File: src/rtl/reg_wb_arbiter_pkg.sv
// Shared types and defaults for the register-bank writeback arbiter.
// Holds widths, requester ids, round-robin pointer and write-stage encodings.
package reg_wb_arbiter_pkg;

  localparam int DEF_DATA_W = 16;
  localparam int DEF_ADDR_W = 4;

  localparam int REQ_ALU = 0;
  localparam int REQ_MEM = 1;

  typedef enum logic {
    PRI_ALU = 1'b0,
    PRI_MEM = 1'b1
  } rr_ptr_t;

  typedef enum logic {
    WS_IDLE  = 1'b0,
    WS_WRITE = 1'b1
  } ws_t;

endpackage

File: src/rtl/reg_wb_arbiter_if.sv
// Writeback request bundle: ALU and load valid/ready handshakes.
// master = requester side (execute/memory), slave = arbiter side.
import reg_wb_arbiter_pkg::*;

interface reg_wb_arbiter_if #(
  parameter int DATA_W = DEF_DATA_W,
  parameter int ADDR_W = DEF_ADDR_W
);
  logic              alu_valid;
  logic [ADDR_W-1:0] alu_addr;
  logic [DATA_W-1:0] alu_data;
  logic              alu_ready;
  logic              mem_valid;
  logic [ADDR_W-1:0] mem_addr;
  logic [DATA_W-1:0] mem_data;
  logic              mem_ready;

  modport master (
    output alu_valid, alu_addr, alu_data,
    input  alu_ready,
    output mem_valid, mem_addr, mem_data,
    input  mem_ready
  );

  modport slave (
    input  alu_valid, alu_addr, alu_data,
    output alu_ready,
    input  mem_valid, mem_addr, mem_data,
    output mem_ready
  );
endinterface

File: src/rtl/reg_wb_arbiter_rr_arb2.sv
// Two-way round-robin arbiter: req[1:0] -> one-hot gnt[1:0].
// Pointer names the preferred side and moves to the other side after any grant.
import reg_wb_arbiter_pkg::*;

module rr_arb2 (
  input  logic       clk,
  input  logic       rst_n,
  input  logic [1:0] req,
  output logic [1:0] gnt,
  output rr_ptr_t    ptr
);
  rr_ptr_t ptr_nxt;

  always_comb begin
    gnt = 2'b00;
    gnt[REQ_ALU] = req[REQ_ALU]
                 & (~req[REQ_MEM] | (ptr == PRI_ALU));
    gnt[REQ_MEM] = req[REQ_MEM]
                 & (~req[REQ_ALU] | (ptr == PRI_MEM));
  end

  // Contested or not, the winner yields priority to the other side.
  always_comb begin
    ptr_nxt = ptr;
    unique case (1'b1)
      gnt[REQ_ALU]: ptr_nxt = PRI_MEM;
      gnt[REQ_MEM]: ptr_nxt = PRI_ALU;
      default:      ptr_nxt = ptr;
    endcase
  end

  always_ff @(posedge clk or negedge rst_n) begin
    if (!rst_n) ptr <= PRI_ALU;
    else        ptr <= ptr_nxt;
  end
endmodule

File: src/rtl/reg_wb_arbiter.sv
// Shares the register bank write port between ALU and load writeback.
// Ports: clk/rst_n, req (slave handshakes), wb_* to bank, rd_addr/bank_reg in, fwd_reg out.
import reg_wb_arbiter_pkg::*;

module reg_wb_arbiter #(
  parameter int DATA_W = DEF_DATA_W,
  parameter int ADDR_W = DEF_ADDR_W
) (
  input  logic              clk,
  input  logic              rst_n,
  reg_wb_arbiter_if.slave   req,
  output logic              wb_r_w,
  output logic [ADDR_W-1:0] wb_write_reg,
  output logic [DATA_W-1:0] wb_reg_data,
  input  logic [ADDR_W-1:0] rd_addr_a,
  input  logic [ADDR_W-1:0] rd_addr_b,
  input  logic [DATA_W-1:0] bank_reg_a,
  input  logic [DATA_W-1:0] bank_reg_b,
  output logic [DATA_W-1:0] fwd_reg_a,
  output logic [DATA_W-1:0] fwd_reg_b
);
  logic [1:0] req_v;
  logic [1:0] gnt;
  rr_ptr_t    rr_ptr;
  ws_t        ws;
  ws_t        ws_nxt;

  // Gating with rst_n keeps ready low throughout reset.
  assign req_v[REQ_ALU] = req.alu_valid & rst_n;
  assign req_v[REQ_MEM] = req.mem_valid & rst_n;

  rr_arb2 u_arb (
    .clk   (clk),
    .rst_n (rst_n),
    .req   (req_v),
    .gnt   (gnt),
    .ptr   (rr_ptr)
  );

  assign req.alu_ready = gnt[REQ_ALU];
  assign req.mem_ready = gnt[REQ_MEM];

  always_comb begin
    ws_nxt = WS_IDLE;
    if (|gnt) ws_nxt = WS_WRITE;
  end

  always_ff @(posedge clk or negedge rst_n) begin
    if (!rst_n) begin
      ws           <= WS_IDLE;
      wb_write_reg <= '0;
      wb_reg_data  <= '0;
    end else begin
      ws <= ws_nxt;
      unique case (1'b1)
        gnt[REQ_ALU]: begin
          wb_write_reg <= req.alu_addr;
          wb_reg_data  <= req.alu_data;
        end
        gnt[REQ_MEM]: begin
          wb_write_reg <= req.mem_addr;
          wb_reg_data  <= req.mem_data;
        end
        default: ;
      endcase
    end
  end

  assign wb_r_w = (ws == WS_WRITE);

  // Bypass the write landing this cycle so readers never see stale data.
  assign fwd_reg_a = (wb_r_w && rd_addr_a == wb_write_reg)
                   ? wb_reg_data : bank_reg_a;
  assign fwd_reg_b = (wb_r_w && rd_addr_b == wb_write_reg)
                   ? wb_reg_data : bank_reg_b;

  // rr_ptr is only observed through the grants.
  logic unused_ptr;
  assign unused_ptr = ^rr_ptr;
endmodule
File: src/flat_wrapper.sv
// flat-port wrapper written by rule: the top's interface ports become plain ports
module reg_wb_arbiter_flat 
#(
  parameter int DATA_W = DEF_DATA_W,
  parameter int ADDR_W = DEF_ADDR_W
)
  (clk, rst_n, wb_r_w, wb_write_reg, wb_reg_data, rd_addr_a, rd_addr_b, bank_reg_a, bank_reg_b, fwd_reg_a, fwd_reg_b, req_alu_valid, req_alu_addr, req_alu_data, req_alu_ready, req_mem_valid, req_mem_addr, req_mem_data, req_mem_ready);
  reg_wb_arbiter_if #(.DATA_W(DATA_W), .ADDR_W(ADDR_W)) req_i ();
  input  logic clk;
  input  logic rst_n;
  output logic wb_r_w;
  output logic [ADDR_W-1:0] wb_write_reg;
  output logic [DATA_W-1:0] wb_reg_data;
  input  logic [ADDR_W-1:0] rd_addr_a;
  input  logic [ADDR_W-1:0] rd_addr_b;
  input  logic [DATA_W-1:0] bank_reg_a;
  input  logic [DATA_W-1:0] bank_reg_b;
  output logic [DATA_W-1:0] fwd_reg_a;
  output logic [DATA_W-1:0] fwd_reg_b;
  input wire logic [$bits(req_i.alu_valid)-1:0] req_alu_valid;
  input wire logic [$bits(req_i.alu_addr)-1:0] req_alu_addr;
  input wire logic [$bits(req_i.alu_data)-1:0] req_alu_data;
  output wire logic [$bits(req_i.alu_ready)-1:0] req_alu_ready;
  input wire logic [$bits(req_i.mem_valid)-1:0] req_mem_valid;
  input wire logic [$bits(req_i.mem_addr)-1:0] req_mem_addr;
  input wire logic [$bits(req_i.mem_data)-1:0] req_mem_data;
  output wire logic [$bits(req_i.mem_ready)-1:0] req_mem_ready;
  assign req_i.alu_valid = req_alu_valid;
  assign req_i.alu_addr = req_alu_addr;
  assign req_i.alu_data = req_alu_data;
  assign req_alu_ready = req_i.alu_ready;
  assign req_i.mem_valid = req_mem_valid;
  assign req_i.mem_addr = req_mem_addr;
  assign req_i.mem_data = req_mem_data;
  assign req_mem_ready = req_i.mem_ready;
  reg_wb_arbiter #(.DATA_W(DATA_W), .ADDR_W(ADDR_W)) u_core (.clk(clk), .rst_n(rst_n), .req(req_i), .wb_r_w(wb_r_w), .wb_write_reg(wb_write_reg), .wb_reg_data(wb_reg_data), .rd_addr_a(rd_addr_a), .rd_addr_b(rd_addr_b), .bank_reg_a(bank_reg_a), .bank_reg_b(bank_reg_b), .fwd_reg_a(fwd_reg_a), .fwd_reg_b(fwd_reg_b));
endmodule
File: config.mk
export PLATFORM = ihp-sg13g2
export DESIGN_NAME = reg_wb_arbiter_flat
export DESIGN_NICKNAME = d
export VERILOG_FILES = /design/src/rtl/reg_wb_arbiter_pkg.sv /design/src/rtl/reg_wb_arbiter_if.sv /design/src/rtl/reg_wb_arbiter_rr_arb2.sv /design/src/rtl/reg_wb_arbiter.sv /design/src/flat_wrapper.sv
export SDC_FILE = /design/constraint.sdc
export NUM_CORES = 1
export LEC_CHECK = 0
export BUFFER_PORTS_ARGS = -buffer_cell sg13g2_buf_2
export CAP_MARGIN = 20
export CORE_MARGIN = 20
export CORE_UTILIZATION = 40
export CTS_CLUSTER_DIAMETER = 50
export DETAILED_ROUTE_END_ITERATION = 7
export HOLD_SLACK_MARGIN = 0.08
export PLACE_DENSITY_LB_ADDON = 0.15
export SLEW_MARGIN = 0
export SYNTH_ARGS = -nofsm -noshare
export SYNTH_HDL_FRONTEND = slang
export SYNTH_SLANG_ARGS = --single-unit
File: constraint.sdc
create_clock -name clk -period 1.86 [get_ports clk]
set_clock_uncertainty 0.05 [all_clocks]
set_input_delay 0.372 -clock clk [delete_from_list [all_inputs] [get_ports clk]]
set_output_delay 0.372 -clock clk [all_outputs]
set_load 0.02 [all_outputs]
==> impl_metrics.env, run 1 <==
export IMPL_min_to="u_core.u_arb.ptr"
export IMPL_cp_cell_sequence="nand2b_1 -> nand4_1 -> nor4_2 -> buf_2 -> buf_8 -> mux2_2 -> buf_2"
export IMPL_htree_levels=2
export IMPL_end_kind="primary output"
export IMPL_p_leak_nw=179
export IMPL_taps=0
export IMPL_antenna_cells=0
export IMPL_cts_root_buffer="buf_4"
export IMPL_rows=21
export IMPL_crit_type="reg2out"
export IMPL_cts_tree="built"
export IMPL_hpwl_mm=7.11
export IMPL_cts_made_buffers=5
export IMPL_max_stage_delay_ns=0.24
export IMPL_fillers=350
export IMPL_switching_power_w=0.000328
export IMPL_area_growth_pct=52.1
export IMPL_r2r_end="u_core.wb_reg_data[5]"
export IMPL_largest_reg_flops=16
export IMPL_tightest_slew_ns=0.238
export IMPL_path_delay_family="simple AND/OR/NAND/NOR gates"
export IMPL_finish_utilization=0.635
export IMPL_nets=363
export IMPL_min_from="u_core.u_arb.ptr"
export IMPL_ys_ff_latch=22
export IMPL_yosys_warnings=1
export IMPL_grt_usage=0.0731
export IMPL_ff2ff_path_depth=6
export IMPL_drt_initial_drc_count=38
export IMPL_coreArea_sq_um=6520
export IMPL_synthCells=124
export IMPL_synth_cell_types=17
export IMPL_synth_nets=208
export IMPL_die_x_um=122
export IMPL_drt_total_wl_mm=8.08
export IMPL_grt_pass1_vias=1607
export IMPL_portBuffers=138
export IMPL_outcome="finished clean"
export IMPL_yosys_most_used_dff="dfrbpq_1"
export IMPL_p_per_area_nw_per_um2=332
export IMPL_antenna_found_initial=0
export IMPL_ys_seq_area_frac=0.397
export IMPL_combPwrFrac=0.294
export IMPL_path_max_fanout=8
export IMPL_avgSynthCellArea_sq_um=21.9
export IMPL_finalSetupTns_ns=0
export IMPL_die_area_sq_um=15000
export IMPL_dpl_worst_slack_ns=0.0767
export IMPL_slew_viol_final=0
export IMPL_grt_max_degree=9
export IMPL_clock_path_buffers=2
export IMPL_arrival_ns=1.31
export IMPL_drv_fanout=0
export IMPL_cp_slowest_cell="dfrbpq_1"
export IMPL_min_period_ns=1.73
export IMPL_via_count=1390
export IMPL_worst_slack_ns=0.132
export IMPL_setup_violations_final=0
export IMPL_cts_setup_buffers=0
export IMPL_vias_per_cell=4.98
export IMPL_max_cap_violations=0
export IMPL_relSlewSlack=0.905
export IMPL_grt_pass1_wl_mm=12.0
export IMPL_layout_drive_gt1_share=0.570
export IMPL_clk_pin_slew_ns=0.05
export IMPL_power_frac_seq=0.557
export IMPL_cp_required_ns=1.44
export IMPL_drtAntennaViolNets=0
export IMPL_cpMostUsedCell="buf_2"
export IMPL_rsz0062_at_grt="no"
export IMPL_wl_per_cell_um=29.0
export IMPL_fmax_mhz=579
export IMPL_netlist_area_sq_um=2720
export IMPL_cp_num_buf_inv=3
export IMPL_clock_sinks=22
export IMPL_crit_path_start="u_core.wb_write_reg[1]"
export IMPL_p_clk_frac=0.149
export IMPL_whs_path_depth=1
export IMPL_gr_total_overflow=0
export IMPL_fin_crit_sh=0.929
export IMPL_internal_power_w=0.00104
export IMPL_floorplan_initialDensity=0.417
export IMPL_clock_latency_ns=0.19
export IMPL_r2r_setup_slack_ns=0.66
export IMPL_place_congestion=0.595
export IMPL_start_kind="flip-flop"
export IMPL_io_pins=139
export IMPL_drcViolationCount=0
export IMPL_p_sw_frac=0.239
export IMPL_finalHoldViolCount=0
export IMPL_irDropWorstVdd_mv=2.94
export IMPL_drt_pass1_iterations=4
export IMPL_die_h_um=122
export IMPL_r2r_start="u_core.u_arb.ptr"
export IMPL_hp_class="reg2reg"
worst register-to-register path: stages (launching register included):
cell and delay [ns]:
dfrbpq_1 0.20, inv_1 0.04, a21oi_1 0.12, buf_1 0.22, buf_1 0.16, mux2_1 0.18
mux2_1 0.12
how the worst max path moves through the flow:
| stage | endpoint | cells past startpoint |
|---|---|---|
| detailed placement | fwd_reg_a[2] | 8 |
| global route | fwd_reg_a[2] | 7 |
| finish | fwd_reg_a[14] | 7 |
| floorplan | fwd_reg_a[10] | 5 |
| CTS | fwd_reg_a[2] | 7 |
| global placement | fwd_reg_a[3] | 8 |
cell type report:
type | count | area [sq um] | area share
Clock buffer | 5 | 72.6 | 0.0176
Clock inverter | 2 | 10.9 | 0.00263
Inverter | 3 | 16.3 | 0.00395
Multi-Input combinational cell | 93 | 1560 | 0.378
Sequential cell | 22 | 1080 | 0.261
Timing Repair Buffer | 154 | 1400 | 0.337
cell usage in the layout, fill, tap and decap left out, types with 2 or more instances in the layout:
cell,instances
buf_4,5
inv_1,5
a21oi_1,2
buf_2,144
mux2_2,7
nand2b_1,4
nand2_1,3
xor2_1,4
nor4_2,2
buf_1,9
o21ai_1,2
dfrbpq_1,22
mux2_1,65
stage by stage:
stage	instance area, sq um	power, W	hold WS, ns	instances
CTS	4130	0.00139	0.277	279
global route	4140	0.00143	0.297	279
floorplan	2720	0.000988	0.252	124
detailed placement	4050	0.00118	0.264	272
finish	4140	0.00137	0.275	279
global placement	4050	0.00118	0.264	272
synthesized netlist by cell type, types with 2 or more instances:
cell / instances / area [sq um]
dfrbpq_1: 22 / 1080
nor4_2: 2 / 43.5
xor2_1: 4 / 58.1
buf_1: 4 / 29.0
inv_1: 3 / 16.3
nand2_1: 3 / 21.8
nand2b_1: 4 / 36.3
o21ai_1: 2 / 18.1
a21oi_1: 2 / 18.1
mux2_2: 7 / 140
mux2_1: 65 / 1180
layer usage:
metal / track usage / vias to the layer above / wire, um
Metal2: 0.177 / 607 / 4280
Metal4: 0 / 0 / 2
Metal1: - / 781 / -
Metal5: 0 / - / 0
Metal3: 0.122 / 2 / 3790
logic make-up (layout without fill, tap and decap cells):
kind of cell / Yosys count / after routing / share of synthesized area
and+or+nand+nor: 11 / 11 / 0.0447
DFF: 22 / 22 / 0.397
AOI/OAI and AO/OA: 5 / 5 / 0.0180
muxes: 72 / 72 / 0.485
xor gates and xnor gates: 5 / 5 / 0.0267
buffers and inverters: 9 / 164 / 0.0287
power groups by stage:
stage	Clock [W]	Combinational, W	Sequential [W]
2_1_floorplan	0	0.000188	0.000800
6_report	0.000204	0.000404	0.000764
3_5_place_dp	0	0.000408	0.000772
3_3_place_gp	0	0.000403	0.000772
4_1_cts	0.000211	0.000409	0.000766
5_1_grt	0.000228	0.000432	0.000773
what timing repair did:
item                                   CTS  global route
setup endpoints to repair                0            14
endpoints found under the hold margin    0             0
hold buffers                             0             0
resized for setup                        0             2
Power figures use the tool's default switching activity.
==> run 2: changes to the inputs <==
--- a/config.mk
+++ b/config.mk
@@ -5,6 +5,7 @@
 export SDC_FILE = /design/constraint.sdc
 export NUM_CORES = 1
 export LEC_CHECK = 0
+export ABC_AREA = 1
 export BUFFER_PORTS_ARGS = -buffer_cell sg13g2_buf_2
 export CAP_MARGIN = 20
 export CORE_MARGIN = 20
==> run 2 against run 1 <==
Die area rose by 10%; register-to-register slack improved by 0.16 ns; sequential cell count did not move; wire length rose by 19%; sequential power fell by 2%; synthesized cell count rose by 120%; first-iteration DRC count rose by 140%; global-route usage rose by 0.57 points; critical path depth rose by 3; critical endpoint is now fwd_reg_b[12].
==> impl_metrics.env, run 2 <==
export IMPL_yosys_most_used_dff="dfrbpq_1"
export IMPL_antenna_found_initial=0
export IMPL_yosys_warnings=1
export IMPL_drt_total_wl_mm=9.58
export IMPL_die_area_sq_um=16600
export IMPL_arrival_ns=1.23
export IMPL_irDropWorstVdd_mv=5.59
export IMPL_vias_per_cell=4.86
export IMPL_relSlewSlack=0.911
export IMPL_final_cell_mix="buf_2 (138), nand2_1 (85), nand3_1 (34)"
export IMPL_hpwl_mm=8.35
export IMPL_max_cap_violations=0
export IMPL_hold_slack_ns=0.273
export IMPL_p_leak_nw=196
export IMPL_end_kind="primary output"
export IMPL_clock_path_buffers=2
export IMPL_ys_seq_area_frac=0.343
export IMPL_cts_root_buffer="buf_4"
export IMPL_min_period_ns=1.65
export IMPL_ys_ff_latch=22
export IMPL_netlist_area_sq_um=3150
export IMPL_drv_fanout=0
export IMPL_dpl_worst_slack_ns=0.219
export IMPL_yosysMostFrequentCell="nand2_1"
export IMPL_synthCells=267
export IMPL_portBuffers=138
export IMPL_outcome="finished clean"
export IMPL_grt_max_degree=9
export IMPL_drt_pass1_iterations=4
export IMPL_tightest_slew_ns=0.222
export IMPL_postCtsHoldBufs=0
export IMPL_start_kind="primary input"
export IMPL_grt_pass1_vias=2144
export IMPL_cts_tree="built"
export IMPL_cp_required_ns=1.44
export IMPL_rows=22
export IMPL_via_count=2070
export IMPL_die_x_um=129
export IMPL_synth_area_leaders="dfrbpq_1 (34%), nand2_1 (20%), nand3_1 (9.8%), a22oi_1 (6.9%), nor2b_1 (5.8%)"
export IMPL_clk_pin_slew_ns=0.04
export IMPL_antenna_cells=0
export IMPL_clock_sinks=22
export IMPL_layout_drive_gt1_share=0.378
export IMPL_gr_total_overflow=0
export IMPL_hp_class="reg2reg"
export IMPL_nets=510
export IMPL_slew_viol_final=0
export IMPL_rsz0062_at_grt="no"
export IMPL_synth_top_cell_area_share=0.343
export IMPL_drcViolationCount=0
export IMPL_setup_violations_final=0
export IMPL_synth_cell_types=19
export IMPL_floorplan_initialDensity=0.428
export IMPL_avgSynthCellArea_sq_um=11.8
export IMPL_synth_top_area_cell="dfrbpq_1"
export IMPL_finalSetupTns_ns=0
export IMPL_io_pins=139
export IMPL_fmax_mhz=606
export IMPL_clock_latency_ns=0.19
export IMPL_crit_type="in2out"
export IMPL_taps=0
export IMPL_coreArea_sq_um=7340
export IMPL_drt_initial_drc_count=91
export IMPL_path_max_fanout=8
export IMPL_layout_commonest_cell="buf_2"
export IMPL_p_per_area_nw_per_um2=312
export IMPL_largest_reg_flops=16
export IMPL_place_congestion=0.557
export IMPL_cts_setup_buffers=0
export IMPL_cts_made_buffers=5
export IMPL_fin_crit_sh=0.887
export IMPL_drtAntennaViolNets=0
export IMPL_die_h_um=129
export IMPL_grt_pass1_wl_mm=14.1
export IMPL_grt_usage=0.0788
export IMPL_finalHoldViolCount=0
export IMPL_area_growth_pct=43.7
export IMPL_worst_slack_ns=0.210
export IMPL_htree_levels=2
export IMPL_synth_nets=351
export IMPL_synth_common_cells="nand2_1 (85), nand3_1 (34), inv_1 (24)"
export IMPL_wl_per_cell_um=22.5
export IMPL_cts_resized=0
export IMPL_finish_utilization=0.615
-- run 2: worst max-delay path, stage by stage --
cell and delay, ns:
buf_2 0.06, inv_1 0.03, nand2_1 0.03, nand3_1 0.09, nor2b_2 0.16, nand2_2 0.08
buf_1 0.19, nand2_2 0.05, nand2_1 0.06, buf_2 0.11
-- run 2: where the power goes --
part           total (W)  switching, W  internal, W
Sequential      0.000748     0.0000442     0.000704
Clock           0.000203      0.000100     0.000102
Combinational   0.000461      0.000261     0.000200
-- run 2: final cells by class --
| type | count | area [sq um] |
|---|---|---|
| fill | 461 | 2830 |
| clock buffer | 5 | 72.6 |
| sequential | 22 | 1080 |
| multi-input combinational | 203 | 1740 |
| inverter | 26 | 145 |
| timing repair buffer | 168 | 1470 |
| clock inverter | 2 | 10.9 |
-- run 2: metal layers --
layer / routed length (um) / global-route usage / vias up / share of wire
Metal4: 155 / 0 / 0 / 0.016
Metal5: 0 / 0 / - / 0
Metal3: 4480 / 0.130 / 23 / 0.47
Metal2: 4950 / 0.193 / 866 / 0.52
Metal1: - / - / 1181 / -
-- run 2: kinds of logic after synthesis --
| group | Yosys count | synth area share |
|---|---|---|
| buffers and inverters | 42 | 0.103 |
| DFF | 22 | 0.343 |
| xor gates and xnor gates | 4 | 0.0185 |
| and+or+nand+nor | 176 | 0.457 |
| AOI/OAI and AO/OA | 23 | 0.0788 |
-- run 2: final timing paths --
path,slack [ns],cells after the start,startpoint,to
max,0.21,10,rd_addr_b[2],fwd_reg_b[12]
min,0.27,1,u_core.u_arb.ptr,u_core.u_arb.ptr
max reg2reg,0.82,8,u_core.u_arb.ptr,u_core.wb_reg_data[12]
min reg2reg,0.27,1,u_core.u_arb.ptr,u_core.u_arb.ptr
max in group asynchronous,0.93,3,rst_n,u_core.wb_reg_data[4]
min in group asynchronous,0.34,1,rst_n,u_core.wb_write_reg[0]
-- run 2: metrics by stage --
stage               total power [W]  area, sq um  cells
global route                0.00149         4520    426
CTS                         0.00143         4520    426
detailed placement          0.00122         4440    419
finish                      0.00141         4520    426
floorplan                   0.00101         3150    267
global placement            0.00121         4440    419
==> run 3: changes to the inputs <==
--- a/config.mk
+++ b/config.mk
@@ -17,4 +17,5 @@
 export SLEW_MARGIN = 0
 export SYNTH_ARGS = -nofsm -noshare
 export SYNTH_HDL_FRONTEND = slang
+export SYNTH_HIERARCHICAL = 1
 export SYNTH_SLANG_ARGS = --single-unit
==> run 3 against run 2 <==
Via count down 4.3%; worst setup slack gained 0.043 ns; clock-buffer cell count is the same; critical path type is now reg2out; critical endpoint is now fwd_reg_a[11]; power up 1.5%; sequential share of layout area increased by 1.0 points; final cell count down 4.2%.
==> impl_metrics.env, run 3 <==
export IMPL_outcome="finished clean"
export IMPL_drtAntennaViolNets=0
export IMPL_min_to="u_core/wb_reg_data[5]"
export IMPL_place_congestion=0.562
export IMPL_synth_cell_types=18
export IMPL_synth_simple_area_share=0.526
export IMPL_synth_common_cells="nand2_1 (132), nand3_1 (54), dfrbpq_1 (22)"
export IMPL_antenna_cells=0
export IMPL_switching_power_w=0.000414
export IMPL_largest_reg_flops=16
export IMPL_portBuffers=138
export IMPL_r2r_start="u_core/u_arb/ptr"
export IMPL_vias_per_cell=4.85
export IMPL_ys_seq_area_frac=0.357
export IMPL_cp_slowest_cell="dfrbpq_1"
export IMPL_p_clk_frac=0.143
export IMPL_p_per_area_nw_per_um2=331
export IMPL_grt_usage=0.0797
export IMPL_nets=492
export IMPL_maxUsedRoutingLayer="Metal4"
export IMPL_cts_made_buffers=5
export IMPL_clk_pin_slew_ns=0.04
export IMPL_cts_tree="built"
export IMPL_path_max_fanout=8
export IMPL_max_cap_violations=0
export IMPL_yosysMostFrequentCell="nand2_1"
export IMPL_tightest_slew_ns=0.216
export IMPL_antenna_found_initial=0
export IMPL_die_h_um=127
export IMPL_rsz0062_at_grt="no"
export IMPL_gr_total_overflow=0
export IMPL_p_leak_nw=196
export IMPL_grt_max_degree=9
export IMPL_cts_resized=0
export IMPL_yosys_warnings=5
export IMPL_cp_cell_sequence="inv_1 -> nand2_1 -> nand3_1 -> nor2b_2 -> buf_1 -> nand3_1 -> nand2_1 -> buf_2"
export IMPL_power_frac_seq=0.549
export IMPL_hold_slack_ns=0.300
export IMPL_final_cell_mix="buf_2 (138), nand2_1 (132), nand3_1 (54)"
export IMPL_grt_pass1_wl_mm=14.0
export IMPL_layout_commonest_cell="buf_2"
export IMPL_rows=22
export IMPL_die_area_sq_um=16100
export IMPL_r2r_end="u_core/wb_reg_data[1]"
export IMPL_yosys_most_used_dff="dfrbpq_1"
export IMPL_taps=0
export IMPL_crit_type="reg2out"
export IMPL_area_growth_pct=43.7
export IMPL_dr_wl_metal3_mm=4.16
export IMPL_io_pins=139
export IMPL_wl_metal2_mm=5.32
export IMPL_setup_violations_final=0
export IMPL_start_kind="flip-flop"
export IMPL_hpwl_mm=8.30
export IMPL_synth_compound_area_frac=0.0156
export IMPL_grt_pass1_vias=2071
export IMPL_synth_top_area_cell="dfrbpq_1"
export IMPL_cp_num_buf_inv=3
export IMPL_min_period_ns=1.61
export IMPL_end_kind="primary output"
export IMPL_ys_ff_latch=22
export IMPL_wl_per_cell_um=23.4
export IMPL_synth_nets=338
export IMPL_synth_top_cell_area_share=0.357
export IMPL_floorplan_initialDensity=0.420
export IMPL_drt_initial_drc_count=104
export IMPL_drt_pass1_iterations=4
export IMPL_p_sw_frac=0.289
export IMPL_path_delay_family="simple AND/OR/NAND/NOR gates"
export IMPL_drv_fanout=0
export IMPL_cts_setup_buffers=0
export IMPL_internal_power_w=0.00102
export IMPL_die_x_um=127
export IMPL_drt_total_wl_mm=9.53
export IMPL_slew_viol_final=0
export IMPL_ff2ff_path_depth=6
export IMPL_synth_comb_area_leader="simple AND/OR/NAND/NOR gates"
export IMPL_muxShareOfSynthArea=0
export IMPL_irDropWorstVdd_mv=22.3
export IMPL_fin_crit_sh=0.864
export IMPL_avgSynthCellArea_sq_um=11.9
export IMPL_finalHoldViolCount=0
export IMPL_metal4_length_um=55
export IMPL_relSlewSlack=0.914
export IMPL_arrival_ns=1.19
export IMPL_fmax_mhz=622
export IMPL_layout_drive_gt1_share=0.385
export IMPL_max_stage_delay_ns=0.24
export IMPL_hp_class="reg2reg"
export IMPL_r2r_setup_slack_ns=0.78
export IMPL_cp_required_ns=1.44
export IMPL_min_from="u_core/wb_reg_data[5]"
export IMPL_htree_levels=2
export IMPL_coreArea_sq_um=7190
export IMPL_combPwrFrac=0.308
export IMPL_whs_path_depth=2
export IMPL_postCtsHoldBufs=0
export IMPL_netlist_area_sq_um=3020
export IMPL_clock_path_buffers=2
export IMPL_via_count=1980
export IMPL_finalSetupTns_ns=0
export IMPL_cts_root_buffer="buf_4"
export IMPL_clock_latency_ns=0.19
export IMPL_clock_sinks=22
export IMPL_synthCells=254
export IMPL_synth_area_leaders="dfrbpq_1 (36%), nand2_1 (32%), nand3_1 (16%), buf_8 (3.1%), nand2_2 (1.8%)"
export IMPL_synth_xor_area_frac=0.0144
export IMPL_drcViolationCount=0
## run 3: cell types whose count changed after synthesis, moves of 3 or more
cell,before,now
nand2_1,85,132
a22oi_1,20,0
nand3_1,34,54
nor2b_1,20,1
nor2_1,21,4
inv_1,24,8
nand2_2,12,5
inv_4,0,3
## run 3: area by class of cell
type / instances / area, sq um
Fill cell: 448 / 2850
Multi-Input combinational cell: 207 / 1680
Timing Repair Buffer: 161 / 1420
Sequential cell: 22 / 1080
Inverter: 11 / 76.2
Clock buffer: 5 / 72.6
Clock inverter: 2 / 10.9
## run 3: metal layers
metal   track usage  vias up
Metal5            0        -
Metal4            0        0
Metal3        0.125        6
Metal2        0.204      845
Metal1            -     1129
## run 3: cell families after synthesis
| group | Yosys count |
|---|---|
| AND/OR/NAND/NOR | 200 |
| buffers and inverters | 25 |
| flip-flops | 22 |
| AO/OA/AOI/OAI | 4 |
| XOR/XNOR | 3 |
## run 3: through the flow
stage	std cells	power (W)	cell area (sq um)	setup WS [ns]	util
after floorplan	254	0.00104	3020	0.415	-
after global placement	401	0.00124	4250	0.255	0.592
after detailed placement	401	0.00124	4250	0.252	0.592
after CTS	408	0.00145	4330	0.221	0.603
after global routing	408	0.00150	4330	0.0799	0.603
final	408	0.00143	4330	0.253	0.603
## run 3: power by group through the flow
stage	Sequential (W)	Clock [W]	Combinational (W)
6_report	0.000787	0.000205	0.000442
5_1_grt	0.000799	0.000222	0.000483
4_1_cts	0.000790	0.000209	0.000446
3_5_place_dp	0.000796	0	0.000445
3_3_place_gp	0.000795	0	0.000440
2_1_floorplan	0.000820	0	0.000219
## run 3: worst max-delay path by stage
stage | startpoint | to | slack [ns] | depth (start not counted)
floorplan | rd_addr_a[2] | fwd_reg_a[10] | 0.41 | 9
global placement | rd_addr_b[3] | fwd_reg_b[13] | 0.25 | 9
detailed placement | rd_addr_a[2] | fwd_reg_a[11] | 0.25 | 9
CTS | u_core/wb_write_reg[2] | fwd_reg_a[11] | 0.22 | 8
global route | u_core/wb_write_reg[2] | fwd_reg_a[11] | 0.08 | 8
finish | u_core/wb_write_reg[2] | fwd_reg_a[11] | 0.25 | 8
## run 3: worst register-to-register path, delay by kind of cell, from the launching register on
family / cells / stage delay (ns)
and+or+nand+nor: 3 / 0.33
buffers and inverters: 2 / 0.28
DFF: 1 / 0.23
AOI/OAI and AO/OA: 1 / 0.08
